The PDK used here is IHP SG13G2 with a modified .lib file: the timing, capacitance and power values were changed, while the .lef, .gds and wire RC files are unchanged. All results below are for the modified .lib, and differ from what the original PDK gives.

==> src/rtl/mem_arbiter.sv <==
// rtl/mem_arbiter.sv - round-robin CPU/debug arbiter for the shared MIPS memory
// Optional MEMARB_TIMEOUT_EN aborts transfers stalled TIMEOUT cycles and flags err with ack.
module mem_arbiter #(
    parameter int AW      = 32,
    parameter int DW      = 32,
    parameter int TIMEOUT = 15
) (
    input  logic          clk,
    input  logic          reset,
    input  logic          cpu_req,
    input  logic          cpu_we,
    input  logic [AW-1:0] cpu_adr,
    input  logic [DW-1:0] cpu_wdata,
    output logic [DW-1:0] cpu_rdata,
    output logic          cpu_ack,
    output logic          cpu_err,
    input  logic          dbg_req,
    input  logic          dbg_we,
    input  logic [AW-1:0] dbg_adr,
    input  logic [DW-1:0] dbg_wdata,
    output logic [DW-1:0] dbg_rdata,
    output logic          dbg_ack,
    output logic          dbg_err,
    output logic          mem_en,
    output logic          mem_we,
    output logic [AW-1:0] mem_adr,
    output logic [DW-1:0] mem_wdata,
    input  logic [DW-1:0] mem_rdata,
    input  logic          mem_ready
);

    typedef enum logic [1:0] {IDLE, XFER, ACK} state_t;

    localparam logic PORT_CPU = 1'b0;
    localparam logic PORT_DBG = 1'b1;

    state_t        state_q;
    logic          gnt_q;
    logic          last_q;
    logic          we_q;
    logic [AW-1:0] adr_q;
    logic [DW-1:0] wdata_q;
    logic [DW-1:0] cpu_rdata_q;
    logic [DW-1:0] dbg_rdata_q;
    logic          pick_dbg;

    // On a tie the port that did not win last time goes next.
    assign pick_dbg = dbg_req && (!cpu_req || (last_q == PORT_CPU));

`ifdef MEMARB_TIMEOUT_EN
    localparam int CW = $clog2(TIMEOUT + 1);
    logic [CW-1:0] cnt_q;
    logic          err_q;
`endif

    always_ff @(posedge clk or negedge reset) begin
        if (!reset) begin
            state_q     <= IDLE;
            gnt_q       <= PORT_CPU;
            last_q      <= PORT_DBG;
            we_q        <= 1'b0;
            adr_q       <= '0;
            wdata_q     <= '0;
            cpu_rdata_q <= '0;
            dbg_rdata_q <= '0;
`ifdef MEMARB_TIMEOUT_EN
            cnt_q       <= '0;
            err_q       <= 1'b0;
`endif
        end else begin
            case (state_q)
                IDLE: begin
                    if (cpu_req || dbg_req) begin
                        gnt_q   <= pick_dbg;
                        last_q  <= pick_dbg;
                        we_q    <= pick_dbg ? dbg_we    : cpu_we;
                        adr_q   <= pick_dbg ? dbg_adr   : cpu_adr;
                        wdata_q <= pick_dbg ? dbg_wdata : cpu_wdata;
                        state_q <= XFER;
`ifdef MEMARB_TIMEOUT_EN
                        cnt_q   <= '0;
                        err_q   <= 1'b0;
`endif
                    end
                end
                XFER: begin
                    if (mem_ready) begin
                        if (!we_q) begin
                            if (gnt_q == PORT_DBG) dbg_rdata_q <= mem_rdata;
                            else                   cpu_rdata_q <= mem_rdata;
                        end
                        state_q <= ACK;
                    end
`ifdef MEMARB_TIMEOUT_EN
                    // cnt_q counts earlier stalled cycles, so TIMEOUT-1 marks the last allowed one.
                    else if (cnt_q == CW'(TIMEOUT - 1)) begin
                        err_q <= 1'b1;
                        if (!we_q) begin
                            if (gnt_q == PORT_DBG) dbg_rdata_q <= DW'(32'hDEADBEEF);
                            else                   cpu_rdata_q <= DW'(32'hDEADBEEF);
                        end
                        state_q <= ACK;
                    end else begin
                        cnt_q <= cnt_q + 1'b1;
                    end
`endif
                end
                ACK:     state_q <= IDLE;
                default: state_q <= IDLE;
            endcase
        end
    end

    assign mem_en    = (state_q == XFER);
    assign mem_we    = mem_en && we_q;
    assign mem_adr   = adr_q;
    assign mem_wdata = wdata_q;

    assign cpu_ack   = (state_q == ACK) && (gnt_q == PORT_CPU);
    assign dbg_ack   = (state_q == ACK) && (gnt_q == PORT_DBG);
    assign cpu_rdata = cpu_rdata_q;
    assign dbg_rdata = dbg_rdata_q;

`ifdef MEMARB_TIMEOUT_EN
    assign cpu_err   = cpu_ack && err_q;
    assign dbg_err   = dbg_ack && err_q;
`else
    assign cpu_err   = 1'b0;
    assign dbg_err   = 1'b0;
`endif

endmodule
==> config.mk <==
export PLATFORM = ihp-sg13g2
export DESIGN_NAME = mem_arbiter
export DESIGN_NICKNAME = d
export VERILOG_FILES = /design/src/rtl/mem_arbiter.sv
export SDC_FILE = /design/constraint.sdc
export NUM_CORES = 1
export LEC_CHECK = 0
export ABC_AREA = 1
export ABC_CLOCK_PERIOD_IN_PS = 1250
export BUFFER_PORTS_ARGS = -buffer_cell sg13g2_buf_4
export CORE_MARGIN = 35
export CORE_UTILIZATION = 45
export CTS_BUF_LIST = sg13g2_buf_8
export DETAILED_ROUTE_END_ITERATION = 10
export LIB_FILES = /design/modified/sg13g2_stdcell_typ_1p20V_25C.lib
export PLACE_DENSITY = 0.71
export SLEW_MARGIN = 15
export SYNTH_ARGS = -nofsm -noshare
export SYNTH_HDL_FRONTEND = slang
export SYNTH_SLANG_ARGS = --single-unit
==> constraint.sdc <==
create_clock -name clk -period 1.25 [get_ports clk]
set_input_delay 0.0625 -clock clk [delete_from_list [all_inputs] [get_ports clk]]
set_output_delay 0.0625 -clock clk [all_outputs]
set_load 0.05 [all_outputs]
==> ihp-sg13g2_excerpts/config.mk <==
# Excerpt of ihp-sg13g2/config.mk
# The design's config.mk overrides what is set with ?=.
export DONT_USE_CELLS += \
sg13g2_lgcp_1 \
sg13g2_sighold \
sg13g2_slgcp_1 \
sg13g2_dfrbp_2
export MIN_ROUTING_LAYER    ?= Metal2
export MAX_ROUTING_LAYER    ?= Metal5
==> ihp-sg13g2_excerpts/tech.lef <==
# Excerpt of ihp-sg13g2/lef/sg13g2_tech.lef
LAYER Metal1
  TYPE ROUTING ;
  DIRECTION HORIZONTAL ;
  PITCH 0.42 ;
  WIDTH 0.16 ;
END Metal1
LAYER Metal2
  TYPE ROUTING ;
  DIRECTION VERTICAL ;
  PITCH 0.48 ;
  WIDTH 0.20 ;
END Metal2
LAYER Metal3
  TYPE ROUTING ;
  DIRECTION HORIZONTAL ;
  PITCH 0.42 ;
  WIDTH 0.20 ;
END Metal3
LAYER Metal4
  TYPE ROUTING ;
  DIRECTION VERTICAL ;
  PITCH 0.48 ;
  WIDTH 0.20 ;
END Metal4
LAYER Metal5
  TYPE ROUTING ;
  DIRECTION HORIZONTAL ;
  PITCH 0.42 ;
  WIDTH 0.20 ;
END Metal5
# Excerpt of ihp-sg13g2/lef/sg13g2_stdcell.lef
SITE CoreSite
  CLASS CORE ;
  SIZE 0.48 BY 3.78 ;
END CoreSite
==> ihp-sg13g2_excerpts/setRC.tcl <==
# Excerpt of ihp-sg13g2/setRC.tcl
# Resistance in kohm and capacitance in pF, per um of wire. Final timing uses extracted values instead.
set_layer_rc -layer Metal2 -resistance 2.53519E-03 -capacitance 1.69121E-04
set_layer_rc -layer Metal3 -resistance 1.54329E-03 -capacitance 1.82832E-04
set_layer_rc -layer Metal4 -resistance 6.31424E-04 -capacitance 1.66454E-04
set_layer_rc -layer Metal5 -resistance 6.84051E-04 -capacitance 8.57431E-05
set_wire_rc -signal -resistance 2.07259E-03 -capacitance 1.73072E-04
set_wire_rc -clock -resistance 2.48603E-03 -capacitance 1.44812E-04
==> ihp-sg13g2_excerpts/modified/cells.lib <==
/* modified .lib (not the original values) */
/* Excerpt of the modified library that the flow read. It holds, for a selection of cell families,
   the type with the most total area after synthesis of run 1. It also covers part of the worst
   setup path after synthesis of run 1. Some of that path's arcs have their delay table, with only
   the index points near the path's slews and loads. Further tables are examples, with their first
   few index points only. Everything else is left out. */
/* /design/modified/sg13g2_stdcell_typ_1p20V_25C.lib (modified) */
library (sg13g2_stdcell_typ_1p20V_25C) {
  delay_model : table_lookup;
  capacitive_load_unit (1,pf);
  leakage_power_unit : "1pW";
  time_unit : "1ns";
  voltage_unit : "1V";
  input_threshold_pct_fall : 50;
  input_threshold_pct_rise : 50;
  nom_voltage : 1.2;
  output_threshold_pct_fall : 50;
  output_threshold_pct_rise : 50;
  slew_lower_threshold_pct_fall : 20;
  slew_lower_threshold_pct_rise : 20;
  slew_upper_threshold_pct_fall : 80;
  slew_upper_threshold_pct_rise : 80;
  power_lut_template (POWER_7x7ds1) {
    variable_1 : input_transition_time;
    variable_2 : total_output_net_capacitance;
  }
  lu_table_template (TIMING_DELAY_7x7ds1) {
    variable_1 : input_net_transition;
    variable_2 : total_output_net_capacitance;
  }
  power_lut_template (passive_POWER_7x1ds1) {
    variable_1 : input_transition_time;
  }
  cell (sg13g2_a21oi_1) {
    area : 9.072;
    cell_leakage_power : 199.19;
    pin (Y) {
      direction : "output";
      function : "!((A1*A2)+B1)";
      timing () {
        related_pin : "A1";
        timing_sense : negative_unate;
        timing_type : combinational;
        cell_rise (TIMING_DELAY_7x7ds1) {
          index_1 ("0.0186, 0.0966");
          index_2 ("0.001, 0.0234");
          values ( \
            "0.0328371, 0.125092", \
            "0.0508535, 0.147813" \
          );
        }
      }
    }
    pin (A1) {
      direction : "input";
      capacitance : 0.00443046;
    }
    pin (A2) {
      direction : "input";
      capacitance : 0.00448275;
    }
    pin (B1) {
      direction : "input";
      capacitance : 0.00423109;
    }
  }
  cell (sg13g2_buf_16) {
    area : 45.36;
    cell_leakage_power : 2313.6;
    pin (X) {
      direction : "output";
      function : "A";
    }
    pin (A) {
      direction : "input";
      capacitance : 0.0250634;
    }
  }
  cell (sg13g2_buf_2) {
    area : 9.072;
    pin (X) {
      direction : "output";
      function : "A";
      timing () {
        related_pin : "A";
        timing_sense : positive_unate;
        timing_type : combinational;
        cell_rise (TIMING_DELAY_7x7ds1) {
          index_1 ("0.0186, 0.0966, 0.174");
          index_2 ("0.001, 0.0468");
          values ( \
            "0.0364444, 0.0820313", \
            "0.0607805, 0.10707", \
            "0.0765265, 0.123779" \
          );
        }
        cell_fall (TIMING_DELAY_7x7ds1) {
          index_1 ("0.0186, 0.0966");
          index_2 ("0.001, 0.0468, 0.078");
          values ( \
            "0.039681, 0.0796692, 0.102509", \
            "0.0632637, 0.104097, 0.126992" \
          );
        }
      }
    }
    pin (A) {
      direction : "input";
      capacitance : 0.00385031;
    }
  }
  cell (sg13g2_dfrbpq_1) {
    area : 48.9888;
    cell_leakage_power : 908.718;
    pin (Q) {
      direction : "output";
      function : "IQ";
      timing () {
        related_pin : "CLK";
        timing_sense : non_unate;
        timing_type : rising_edge;
        cell_rise (TIMING_DELAY_7x7ds1) {
          index_1 ("0.0186, 0.0966, 0.174");
          index_2 ("0.001, 0.0234");
          values ( \
            "0.103166, 0.146227", \
            "0.127963, 0.171403", \
            "0.144904, 0.188265" \
          );
        }
      }
    }
    pin (CLK) {
      direction : "input";
      capacitance : 0.00373907;
      internal_power () {
        rise_power (passive_POWER_7x1ds1) {
          index_1 ("0.0186, 0.0966");
          values ( \
            "0.0117096, 0.0113001" \
          );
        }
      }
    }
    pin (D) {
      direction : "input";
      capacitance : 0.00191649;
    }
    pin (RESET_B) {
      direction : "input";
      capacitance : 0.00686699;
    }
    ff (IQ,IQN) {
      clear : "RESET_B'";
      clocked_on : "CLK";
      next_state : "D";
    }
  }
  cell (sg13g2_inv_1) {
    area : 5.4432;
    cell_leakage_power : 126.006;
    pin (Y) {
      direction : "output";
      function : "!(A)";
      timing () {
        related_pin : "A";
        timing_sense : negative_unate;
        timing_type : combinational;
        cell_fall (TIMING_DELAY_7x7ds1) {
          index_1 ("0.0186, 0.0966");
          index_2 ("0.001, 0.0234, 0.039");
          values ( \
            "0.0137198, 0.0497823, 0.0735595", \
            "0.0273821, 0.0813165, 0.107283" \
          );
        }
      }
      internal_power () {
        related_pin : "A";
        rise_power (POWER_7x7ds1) {
          index_1 ("0.0186, 0.0966");
          index_2 ("0.001, 0.0234, 0.039");
          values ( \
            "0.00150319, 0.001933, 0.00192709", \
            "0.00150274, 0.00169374, 0.00176963" \
          );
        }
      }
    }
    pin (A) {
      direction : "input";
      capacitance : 0.00361299;
    }
  }
  cell (sg13g2_nand2_2) {
    area : 10.8864;
    cell_leakage_power : 218.409;
    pin (Y) {
      direction : "output";
      function : "!(A*B)";
      timing () {
        related_pin : "A";
        timing_sense : negative_unate;
        timing_type : combinational;
        cell_rise (TIMING_DELAY_7x7ds1) {
          index_1 ("0.0186, 0.0966");
          index_2 ("0.001, 0.0468");
          values ( \
            "0.0190137, 0.0806246", \
            "0.0362439, 0.120297" \
          );
        }
      }
    }
    pin (A) {
      direction : "input";
      capacitance : 0.00626261;
    }
    pin (B) {
      direction : "input";
      capacitance : 0.00639871;
    }
  }
  cell (sg13g2_nor2b_1) {
    area : 9.072;
    cell_leakage_power : 201.9;
    pin (Y) {
      direction : "output";
      function : "!(A+!B_N)";
      internal_power () {
        related_pin : "B_N";
        rise_power (POWER_7x7ds1) {
          index_1 ("0.0186, 0.0966");
          index_2 ("0.001, 0.0234, 0.039");
          values ( \
            "0.00427852, 0.00444254, 0.00443083", \
            "0.00418083, 0.00439076, 0.00448263" \
          );
        }
      }
    }
    pin (A) {
      direction : "input";
      capacitance : 0.00312812;
    }
    pin (B_N) {
      direction : "input";
      capacitance : 0.00242455;
    }
  }
  cell (sg13g2_nor3_1) {
    area : 9.072;
    pin (Y) {
      direction : "output";
      function : "!(A+B+C)";
      timing () {
        related_pin : "C";
        timing_sense : negative_unate;
        timing_type : combinational;
        cell_rise (TIMING_DELAY_7x7ds1) {
          index_1 ("0.0186, 0.0966");
          index_2 ("0.039, 0.0648");
          values ( \
            "0.255136, 0.40175", \
            "0.274606, 0.421622" \
          );
        }
      }
    }
    pin (A) {
      direction : "input";
      capacitance : 0.00322175;
    }
    pin (B) {
      direction : "input";
      capacitance : 0.00323382;
    }
    pin (C) {
      direction : "input";
      capacitance : 0.00310167;
    }
  }
  cell (sg13g2_tielo) {
    area : 7.2576;
    cell_leakage_power : 58.4265;
    pin (L_LO) {
      direction : "output";
      function : "0";
    }
  }
}
(results with the modified .lib)
# Word-level counts from Yosys, hierarchy flattened

Index checks and enable logic that the tools add are counted.

Eq/ne operators: 4
Mux-type cells: 6
Bitwise logic cells: 3
Reduce and logical (&&, ||, !) cells: 12

Operator list:

| cell                                                  | count |
|---|---|
| two-way mux 32 bit                                    | 2 |
| AND reduction 4 bit                                   | 2 |
| logical AND 1 bit                                     | 4 |
| two-way mux 2 bit                                     | 2 |
| case mux 2 bit (2 select lines)                       | 1 |
| AND reduction 2 bit                                   | 2 |
| NOT 1 bit                                             | 3 |
| == test 2 x 1 -> 1 bit, second input constant         | 1 |
| == test 2 bit, second input constant                  | 1 |
| zero test 2 bit                                       | 1 |
| logical OR 1 bit                                      | 2 |
| inequality test 2 x 1 -> 1 bit, second input constant | 1 |
| inequality test 2 bit, second input constant          | 1 |
| zero test 1 bit                                       | 1 |
| two-way mux 1 bit                                     | 1 |

Register bits: 133
Output and inout port bits: 134

# Longest topological paths before layout

Gate-level depths: netlist of run 1.

Word-level depth: 4
Gate-level depth with buffers: 11
Mapped depth without buffers: 8

# Worst setup path after synthesis of run 1

OpenSTA, ideal clock, no wires.

Path type: flip-flop to output port
Start point: register gnt_q
End point: output port dbg_ack
Data arrival time: 0.692 ns
Data required time: 1.188 ns
Setup slack: 0.495 ns
Stages on the path, launching flop included: 5
Cells stage by stage: dfrbpq_1 -> buf_2 -> inv_1 -> buf_2 -> nor3_1

Longest elaborated chain between the ends: 1

RTL lines:

| item                     | line | RTL |
|---|---|---|
| start: declaration       | 38   | `logic gnt_q;` |
| start signal: assignment | 74   | `gnt_q <= pick_dbg;` |
| logical AND 1 bit        | 120  | `assign dbg_ack = (state_q == ACK) && (gnt_q == PORT_DBG);` |
| end: declaration         | 22   | `output logic dbg_ack,` |

Every way passes these cells.

# Worst setup path after layout of run 1

Start point: register state_q[0]
End point: register dbg_rdata_q[31] (netlist: dbg_rdata[31])

Longest elaborated chain between the ends: 2

RTL lines:

| item                          | line | RTL |
|---|---|---|
| start: declaration            | 37   | `state_t state_q;` |
| start signal: assignment      | 58   | `state_q <= IDLE;` |
| start signal: assignment      | 79   | `state_q <= XFER;` |
| start signal: assignment      | 92   | `state_q <= ACK;` |
| == test 2 x 1 -> 1 bit        | 71   | `case (state_q)` |
| AND reduction 4 bit (no line) | n/a  |  |
| end signal: assignment        | 89   | `if (gnt_q == PORT_DBG) dbg_rdata_q <= mem_rdata;` |
| end: declaration              | 44   | `logic [DW-1:0] dbg_rdata_q;` |

Every way passes these cells.
A chain may end at the register's enable or synchronous reset.

# The excerpt's cells in the synthesized netlist of run 1

Instances and area:

| library cell                 | count | area (um2) |
|---|---|---|
| dfrbpq_1                     | 133   | 6515.5 |
| nor2b_1                      | 260   | 2358.7 |
| inv_1                        | 206   | 1121.3 |
| nor3_1                       | 70    | 635.0 |
| buf_16                       | 12    | 544.3 |
| buf_2                        | 27    | 244.9 |
| a21oi_1                      | 3     | 27.2 |
| nand2_2                      | 1     | 10.9 |
| tielo                        | 1     | 7.3 |
| types not in the excerpt (7) | 288   | 3235.1 |
| total                        | 1001  | 14700.3 |

# Worst setup path after synthesis of run 1, arc by arc

OpenSTA, ideal clock, no wires.

Path type: flip-flop to output port
Clock arrival at the launching flip-flop: 0.0000 ns

Arc by arc:

| library cell | pins     | transitions  | input transition (ns) | output load (pF) | arc delay (ns) | arrival at the output (ns) |
|---|---|---|---|---|---|---|
| dfrbpq_1     | CLK to Q | rise to rise | 0.0000                | 0.0039           | 0.1028         | 0.1028 |
| buf_2        | A to X   | rise to rise | 0.0187                | 0.0370           | 0.0723         | 0.1751 |
| inv_1        | A to Y   | rise to fall | 0.0552                | 0.0337           | 0.0809         | 0.2560 |
| buf_2        | A to X   | fall to fall | 0.0764                | 0.0591           | 0.1068         | 0.3628 |
| nor3_1       | C to Y   | fall to rise | 0.0653                | 0.0500           | 0.3294         | 0.6922 |

Data arrival time: 0.6922 ns
Data required time: 1.1875 ns
Setup slack: 0.4953 ns

(results with the modified .lib)
==> summary.md, run 1 <==
| Metric | Value |
|---|---|
| Initial antenna violation count | 0 |
| Setup Skew | 0.00446 ns |
| Hold buffers post-CTS | 33 |
| Critical Path AT | 1.03 ns |
| Post-route insts no fill | 1432 |
| Worst min path class | primary input to register |
| Vias per cell | 4.95 |
| Die area | 62900 um2 |
| Synth top area share | 44.3% |
| Max-fanout violation count | 1 |
| Core area | 32100 um2 |
| Fmax | 1.11 GHz |
| Primary FF master, synth | dfrbpq_1 |
| Leading area contributor after synthesis | dfrbpq_1 |
| Final Hold Viols | 0 |
| Initial Util | 45.8% |
| Final setup viols | 0 |
| Inst Count DP | 1345 |
| Dpl ws | 0.348 ns |
| Mux contribution to synthesized area | 0% |
| DR DRC count | 0 |
| DR vias | 7082 |
| TritonCTS clock tree | done |
| First-pass GRT wire length | 57.6 mm |
| Hold_sp | cpu_wdata[18] |
| Largest net degree at the start of global routing | 17 |
| Crit path launch type | register |
| R2r setup slk | 0.35 ns |
| Area share of xor/xnor cells in the synthesized design | 0% |
| Syn_area_per_cell | 14.7 um2 |
| PortBufs | 298 |
| Failing checks | fanout limit |
| # clock sinks | 133 |
| Simple-gate area share of the yosys netlist | 40.5% |
| Most frequent cell after synthesis | nor2b_1 |
| FF+latch count, synth | 133 |
| CTS HTree Levels | 5 |
| Grt ovf | 0 |
| Status | finished with violations |
| Final #Nets | 1596 |
| Sequential cell area fraction in the yosys report | 44.3% |
| Vias in the first global route | 7542 |
| RSZ-0062 raised after global routing | false |
| Most instantiated cells after synthesis | 260 x nor2b_1, 206 x inv_1, 133 x dfrbpq_1 |
| Tap Count | 0 |
| Worst-path clk slew | 0.02 ns |
| Setup CP Type | register to register |
| Share of post-route cells with drive strength above 1 | 37.7% |
| Power, Total | 28000 uW |
| Resize count post-CTS | 0 |
| Synthesized instance count | 1001 |
| Syn. warnings | 1 |
| Max Cap Violations | 0 |
| Final wirelength | 40.2 mm |
| Tcrit/Tclk final | 72.1% |
| Skew-Pair Late Insertion Delay | 0.21 ns |
| Post-DRT Antenna Nets | 0 |
| RR Endpoint | dbg_rdata[31] |
| Post-synthesis compound-gate area fraction | 0.185% |
| Pre-antenna DRT Iters | 4 |
| Die height | 251 um |
| GPL Wtd Cong | 0.594 |
| Worst-Margin Slew | 0.250 ns |
| Die W | 251 um |
| Final HPWL DP | 33.8 mm |
| Hold Path Sink | mem_wdata[18] |
| Worst hold path depth | 6 |
| Netlist cell types | 16 |
| Avg WL per Cell | 28.1 um |
| Root Buffer | buf_8 |
| Postcts setup bufs | 0 |
| Clk buf depth | 3 |
| Cell row count | 47 |
| CTS Buf Count | 49 |
| Min cycle time layout | 0.901 ns |
| Headroom to the max-slew limit | 90.0% |
| GR Util All Layers | 8.36% |
| Power density over the cells | 1370 nW/um2 |
| Worst VDD drop | 13600 uV |
| Total negative slack | 0 ns |
| Reg2Reg Depth | 7 |
| Largest family of logic cells by synthesized area | simple AND/OR/NAND/NOR gates |
| Synthesis-to-finish area growth | 39.3% |
| Worst reg2reg path startpoint | state_q[0] |
| Largest cells by area after synthesis | dfrbpq_1 44%, nor2b_1 16%, nor2_2 9.1%, inv_1 7.6%, nor3_2 6.9% |
| Crit. End Element | register |
| IO Pins | 301 |
| Critical Path Fanout Max | 8 |
| Fin util | 63.9% |
| Synthesized area | 14700 um2 |
| Pleak | 1.12 uW |
| PnR worst setup slack | 0.349 ns |
| Ant diodes | 0 |
| Critical path required time | 1.38 ns |
| DR iter-0 viols | 259 |
| Max-slew violation count | 0 |
layer usage:
| layer | wire length, um | vias up | global-route usage [%] | share of wire, % |
|---|---|---|---|---|
| Metal1 | - | 3890 | - | - |
| Metal2 | 20700 | 3135 | 19.7 | 52 |
| Metal3 | 18900 | 55 | 14.2 | 47 |
| Metal4 | 532 | 2 | 0.151 | 1.3 |
| Metal5 | 8 | - | 0 | 0.020 |
placed cells by master, fill, tap and decap left out:
master and instances:
tielo 2, nor2_1 79, buf_2 4, nor2b_2 2, dlygate4sd3_1 33, nor3_1 70, nor2b_1 260, buf_4 298
a21oi_1 3, dfrbpq_1 133, nand2_2 1, inv_1 211, nor2_2 123, buf_8 50, nor3_2 62, buf_1 101
report_power, final:
part | total, uW | internal [uW] | switching, uW
Sequential | 10100 | 9090 | 999
Combinational | 12100 | 5340 | 6790
Clock | 5770 | 3980 | 1780
Total | 28000 | 18400 | 9570
worst max-delay path by stage:
stage,cells past startpoint,startpoint,end,slack [ns]
2_1_floorplan,4,gnt_q,dbg_ack,0.50
3_3_place_gp,11,cpu_req,mem_adr[4],0.40
3_5_place_dp,8,state_q[0],dbg_rdata[29],0.35
4_1_cts,4,gnt_q,dbg_ack,0.31
5_1_grt,4,gnt_q,dbg_ack,0.26
6_report,7,state_q[0],dbg_rdata[31],0.35
logic make-up after synthesis:
logic type	Yosys count
AO/OA/AOI/OAI	3
other	1
buffers and inverters	267
AND/OR/NAND/NOR	597
flip-flops	133
sequential cells by signal, summed over array words and instances, names as in the netlist:
register   cells
cpu_rdata     32
dbg_rdata     32
mem_adr       32
mem_wdata     32
state_q        2
gnt_q          1
last_q         1
we_q           1
metrics by stage:
step	hold WS, ns	instance area [um2]
after CTS	0.0342	20500
final	0.0603	20500
after global placement	0.187	18800
after detailed placement	0.190	18800
after floorplan	0.127	14700
after global routing	0.0448	20500
cell type report:
| cell class | instances | area, um2 |
|---|---|---|
| fillers | 1655 | 11600 |
| flip-flops and latches | 133 | 6520 |
| multi-input cells | 600 | 5980 |
| repair buffers | 437 | 5660 |
| clock buffers | 49 | 1160 |
| inverters | 206 | 1120 |
| clock inverters | 5 | 27.2 |
| tie cells | 2 | 14.5 |
critical path, cell delays in order, from the launching register on:
cell,delay [ns]
dfrbpq_1,0.14
nor2b_2,0.11
nand2_2,0.06
buf_1,0.11
nor2_2,0.14
buf_1,0.17
nor2_1,0.04
nor2_1,0.04
Note: power is estimated with default switching activity, not from simulation.
==> inputs of run 2 (changes only) <==
ABC_CLOCK_PERIOD_IN_PS = 900   (was 1250)
clock period = 0.9 ns   (was 1.25 ns; I/O delays follow)
(results with the modified .lib)
==> run 2 against run 1 <==
The flow still finishes with violations (fanout limit); worst setup slack worse by 0.23 ns; via count about the same; cell area is 1.2% higher; sequential power rose by 39%; routed wire length rose by 0.11%; non-clock buffer count grew 12; flip-flop and latch count did not move; register-to-register slack worse by 0.22 ns; sequential share of layout area fell by 0.38 points; final cell count grew 0.84%; worst hold slack worse by 0.021 ns; count of clock-buffer cells in the layout unchanged.
==> summary.md, run 2 (synthesis gave the netlist of run 1 again) <==
| Metric | Value |
|---|---|
| Status | finished with violations |
| Failing checks | fanout limit |
| Vias in the first global route | 7692 (+2.0%) |
| Inst Count DP | 1357 (+0.89%) |
| Setup Skew | 0.00461 ns (+0.000148 ns) |
| Pleak | 1.11 uW (-0.88%) |
| Ant diodes | 0 (unchanged) |
| GPL Wtd Cong | 0.589 (-0.72%) |
| CTS Buf Count | 49 (unchanged) |
| Fmax | 1.27 GHz |
| Tap Count | 0 (unchanged) |
| Max Cap Violations | 0 (unchanged) |
| Switching fraction of total power | 34.0% (-0.22 points) |
| First-pass GRT wire length | 58.6 mm (+1.7%) |
| Clk buf depth | 3 (unchanged) |
| Critical path required time | 0.85 ns (-0.53 ns) |
| Power, Total | 39400 uW (+41%) |
| Flop pwr share | 35.6% (-0.5 points) |
| Vias per cell | 4.91 (-0.82%) |
| Resize count post-CTS | 0 (unchanged) |
| Largest net degree at the start of global routing | 17 (unchanged) |
| TritonCTS clock tree | done |
| Grt ovf | 0 (unchanged) |
| Root Buffer | buf_8 |
| Initial antenna violation count | 0 (unchanged) |
| Crit path launch type | register |
| Post-route insts no fill | 1444 (+0.84%) |
| Setup CP Type | register to output pin |
| Cell row count | 47 (unchanged) |
| Final setup viols | 0 (unchanged) |
| DR vias | 7083 (+0.014%) |
| # clock sinks | 133 (unchanged) |
| Commonest non-fill, non-tap cell in the layout | buf_4 |
| Worst-Margin Slew | 0.211 ns (-0.0394 ns) |
| Synthesis-to-finish area growth | 41.0% |
| Max-slew violation count | 0 (unchanged) |
| Worst VDD drop | 21700 uV (+60%) |
| CTS HTree Levels | 5 (unchanged) |
| Share of post-route cells with drive strength above 1 | 39.3% (+1.6 points) |
| Power density over the cells | 1900 nW/um2 (+39%) |
| Core area | 32100 um2 (unchanged) |
| RSZ-0062 raised after global routing | false |
| PortBufs | 298 (unchanged) |
| Total negative slack | 0 ns (unchanged) |
| DR iter-0 viols | 306 (+18%) |
| Critical Path AT | 0.74 ns (-0.29 ns) |
| Skew-Pair Late Insertion Delay | 0.21 ns (about the same) |
| Worst min path class | primary input to register |
| Critical Path Fanout Max | 8 (unchanged) |
| Worst-path clk slew | 0.02 ns (about the same) |
| Most frequent cells in the layout | 300 x buf_4, 260 x nor2b_1, 211 x inv_1 |
| Worst hold slack | 0.0397 ns (-0.0206 ns) |
| Min cycle time layout | 0.786 ns |
| Final #Nets | 1608 (+0.75%) |
| IO Pins | 301 (unchanged) |
| Clock power frac | 20.3% (-0.3 points) |
| Tcrit/Tclk final | 87.3% |
| Die height | 251 um (unchanged) |
| Die area | 62900 um2 (unchanged) |
| Logic pwr share | 44.1% (+0.8 points) |
| Crit. End Element | output pin |
| Max-fanout violation count | 1 (unchanged) |
| Headroom to the max-slew limit | 91.6% (+1.6 points) |
| Final wirelength | 40.3 mm (+0.11%) |
| Fillers | 1662 (+0.42%) |
| Post-DRT Antenna Nets | 0 (unchanged) |
| Final HPWL DP | 33.8 mm (-0.16%) |
| Avg WL per Cell | 27.9 um (-0.72%) |
| Final Hold Viols | 0 (unchanged) |
| Pre-antenna DRT Iters | 4 (unchanged) |
| Die W | 251 um (unchanged) |
| Initial Util | 45.8% (unchanged) |
| Internal power | 26000 uW (+41%) |
| Net switching power | 13400 uW (+40%) |
| GR Util All Layers | 8.49% (+0.13 points) |
| DR DRC count | 0 (unchanged) |
## run 2: changes by cell type in the layout (fill, tap and decap cells not counted), sizes merged
cell | before | now
buf | 453 | 465
## run 2: worst max-delay path, cell delays in order, from the launching register on
cell	delay [ns]
dfrbpq_1	0.18
inv_1	0.13
nor3_1	0.12
buf_4	0.11
## run 2: what timing repair did
action                     CTS  global route
setup endpoints to repair    0             0
hold buffers                33             0
setup buffers                0             0
hold endpoints to repair    66             0
## run 2: power groups by stage
stage	Clock, uW	Combinational [uW]	Sequential, uW
final	8010	17400	14000
after global routing	8370	18600	14200
after CTS	8060	17600	14000
after detailed placement	0	17400	14000
after global placement	0	17300	14000
after floorplan	0	6690	17900
## run 2: worst paths after layout
path	from	end	slack [ns]	cells past startpoint
max reg2reg	state_q[0]	cpu_rdata[15]	0.13	6
min reg2reg	cpu_rdata[23]	cpu_rdata[23]	0.20	2
max	gnt_q	dbg_ack	0.11	3
min	cpu_adr[30]	mem_adr[30]	0.04	6
max in group asynchronous	reset	mem_adr[20]	0.57	3
min in group asynchronous	reset	mem_adr[3]	0.05	2
## run 2: layout make-up
type / instances / area (um2) / area share, %
clock buffer: 49 / 1160 / 5.58
tie: 2 / 14.5 / 0.0700
timing repair buffer: 449 / 5910 / 28.5
clock inverter: 5 / 27.2 / 0.131
inverter: 206 / 1120 / 5.41
multi-input combinational: 600 / 5980 / 28.9
sequential: 133 / 6520 / 31.4
## run 2: per-layer routing
metal   vias to the layer above  part of all wire [%]  wire, um  track usage (%)
Metal1                     3919                     -         -                -
Metal2                     3101                    51     20600             19.9
Metal3                       63                    47     19100             14.4
Metal4                        0                   1.4       545            0.172
Metal5                        -                     0         0                0
## run 2: metrics by stage
stage                     cell area (um2)  utilization [%]  worst slack (ns)
final                               20700             64.6             0.114
after global routing                20700             64.6            0.0121
after CTS                           20700             64.6            0.0694
after detailed placement            19000             59.3             0.125
after global placement              19000             59.3             0.159
after floorplan                     14700                -             0.163
==> inputs of run 3 (changes only) <==
ABC_CLOCK_PERIOD_IN_PS = 1000   (was 900)
clock period = 1 ns   (was 0.9 ns; I/O delays follow)
(results with the modified .lib)
==> run 3 against run 2 <==
The run still ends with fanout limit unresolved; sequential share of layout area grew 0.088 points; count of clock-buffer cells in the layout is the same; flip-flop and latch count is the same; die area is the same; critical path depth grew 3; worst hold slack gained 0.0055 ns; critical path type is now register to register; critical endpoint is now cpu_rdata[0]; largest power group unchanged.
==> summary.md, run 3 (synthesis gave the netlist of run 1 again) <==
| Metric | Value |
|---|---|
| Status | finished with violations |
| Failing checks | fanout limit |
| Setup Skew | 0.00479 ns (+0.000179 ns) |
| Worst-path clk slew | 0.02 ns (about the same) |
| Vias in the first global route | 7640 (-0.68%) |
| Crit. End Element | register |
| Worst min path class | primary input to register |
| Final wirelength | 40.5 mm (+0.68%) |
| Initial antenna violation count | 0 (unchanged) |
| Pleak | 1.13 uW (+1.3%) |
| Setup CP Type | register to register |
| Die W | 251 um (unchanged) |
| Headroom to the max-slew limit | 90.4% (-1.2 points) |
| Worst Setup SP | state_q[0] |
| RR Endpoint | cpu_rdata[0] |
| Grt ovf | 0 (unchanged) |
| Share of post-route cells with drive strength above 1 | 39.1% (-0.25 points) |
| Critical path endpoint | cpu_rdata[0] |
| Max-slew violation count | 0 (unchanged) |
| DR iter-0 viols | 339 (+11%) |
| Metal4 WL | 662 um (+21%) |
| Ant diodes | 0 (unchanged) |
| Final Hold Viols | 0 (unchanged) |
| Largest net degree at the start of global routing | 17 (unchanged) |
| Worst VDD drop | 19100 uV (-12%) |
| Post-DRT Antenna Nets | 0 (unchanged) |
| DR vias | 7135 (+0.73%) |
| Cell row count | 47 (unchanged) |
| Crit path cell chain | nor2b_2 > nand2_2 > nor2_2 > buf_8 > nor2_1 > nor2_1 |
| Final HPWL DP | 33.8 mm (about the same) |
| Clk buf depth | 3 (unchanged) |
| Worst reg2reg path startpoint | state_q[0] |
| Synthesis-to-finish area growth | 40.6% |
| Tcrit/Tclk final | 84.3% |
| Root Buffer | buf_8 |
| RSZ-0062 raised after global routing | false |
| Critical Path Fanout Max | 8 (unchanged) |
| Critical Path AT | 0.98 ns (+0.24 ns) |
| Tap Count | 0 (unchanged) |
| Core area | 32100 um2 (unchanged) |
| Hold_sp | cpu_wdata[19] |
| Fmax | 1.19 GHz |
| CTS Buf Count | 49 (unchanged) |
| Max Cap Violations | 0 (unchanged) |
| Slowest cell on crit path | nor2_2 |
| Routed Metal2 length | 21.0 mm (+1.6%) |
| Most frequent cells in the layout | 302 x buf_4, 260 x nor2b_1, 211 x inv_1 |
| First-pass GRT wire length | 58.3 mm (-0.49%) |
| Reg2Reg Depth | 6 (unchanged) |
| R2r setup slk | 0.16 ns (+0.03 ns) |
| # clock sinks | 133 (unchanged) |
| Final setup viols | 0 (unchanged) |
| Power density over the cells | 1710 nW/um2 (-10%) |
| TritonCTS clock tree | done |
| Most frequent CP cell | nor2_1 |
| Biggest cell delay along the critical path | 0.22 ns (+0.04 ns) |
| PortBufs | 298 (unchanged) |
| GPL Wtd Cong | 0.596 (+1.1%) |
| Final #Nets | 1602 (-0.37%) |
| Critical path required time | 1.13 ns (+0.28 ns) |
| IO Pins | 301 (unchanged) |
| GR Util All Layers | 8.49% (unchanged) |
| Skew-Pair Late Insertion Delay | 0.21 ns (about the same) |
| CTS HTree Levels | 5 (unchanged) |
| Max-fanout violation count | 1 (unchanged) |
| Worst-Margin Slew | 0.242 ns (+0.0311 ns) |
| Vias per cell | 4.96 (+1.2%) |
| Commonest non-fill, non-tap cell in the layout | buf_4 |
| Total negative slack | 0 ns (unchanged) |
| Pre-antenna DRT Iters | 4 (unchanged) |
| DR DRC count | 0 (unchanged) |
| Die area | 62900 um2 (unchanged) |
| Metal3 wire length | 18.9 mm (-0.88%) |
| Die height | 251 um (unchanged) |
| Initial Util | 45.8% (unchanged) |
| Min cycle time layout | 0.843 ns |
| Avg WL per Cell | 28.2 um (+1.1%) |
| Crit path launch type | register |
| Power, Total | 35200 uW (-10%) |
[run 3: cell types whose count changed in the layout (fill, tap and decap cells not counted), sizes merged]
cell	before	now
buf	465	459
[run 3: per-stage QoR]
step	hold WS (ns)	setup WS, ns	cell area [um2]	instances	utilization (%)
after global placement	0.176	0.182	18900	1351	59.1
final	0.0452	0.157	20700	1438	64.5
after floorplan	0.114	0.258	14700	1002	-
after detailed placement	0.178	0.157	18900	1351	59.1
after CTS	0.0249	0.147	20700	1438	64.5
after global routing	0.0287	0.0902	20700	1438	64.5
[run 3: repair_timing]
item | CTS | global route
hold endpoints to repair | 66 | 0
resized for setup | 0 | 0
setup buffers | 0 | 0
hold buffers | 33 | 0
[run 3: routing by layer]
metal	vias up	GRT usage, %	share of wire (%)
Metal5	-	0	0
Metal4	0	0.227	1.6
Metal3	67	14.2	47
Metal2	3163	20.2	52
Metal1	3905	-	-
[run 3: worst min-delay path by stage]
stage	endpoint	slack, ns	cells past startpoint
finish	mem_wdata[19]	0.05	6
global route	mem_adr[30]	0.03	6
CTS	mem_wdata[6]	0.02	6
detailed placement	state_q[1]	0.18	3
global placement	state_q[1]	0.18	3
floorplan	cpu_rdata[0]	0.11	0
[run 3: cell type report]
| cell class | count | area, um2 |
|---|---|---|
| fillers | 1622 | 11400 |
| clock buffers | 49 | 1160 |
| clock inverters | 5 | 27.2 |
| inverters | 206 | 1120 |
| flip-flops and latches | 133 | 6520 |
| tie cells | 2 | 14.5 |
| repair buffers | 443 | 5850 |
| multi-input cells | 600 | 5980 |
[run 3: power breakdown]
| group | switching [uW] | internal [uW] |
|---|---|---|
| registers | 1230 | 11400 |
| clock network | 2250 | 4980 |
| logic | 8560 | 6870 |
| total | 12000 | 23200 |
[run 3: worst max-delay path: cells and delay by family (launching register included)]
family        cells  cell delay [ns]
simple gates      5             0.53
flops             1             0.14
buf+inv           1             0.10
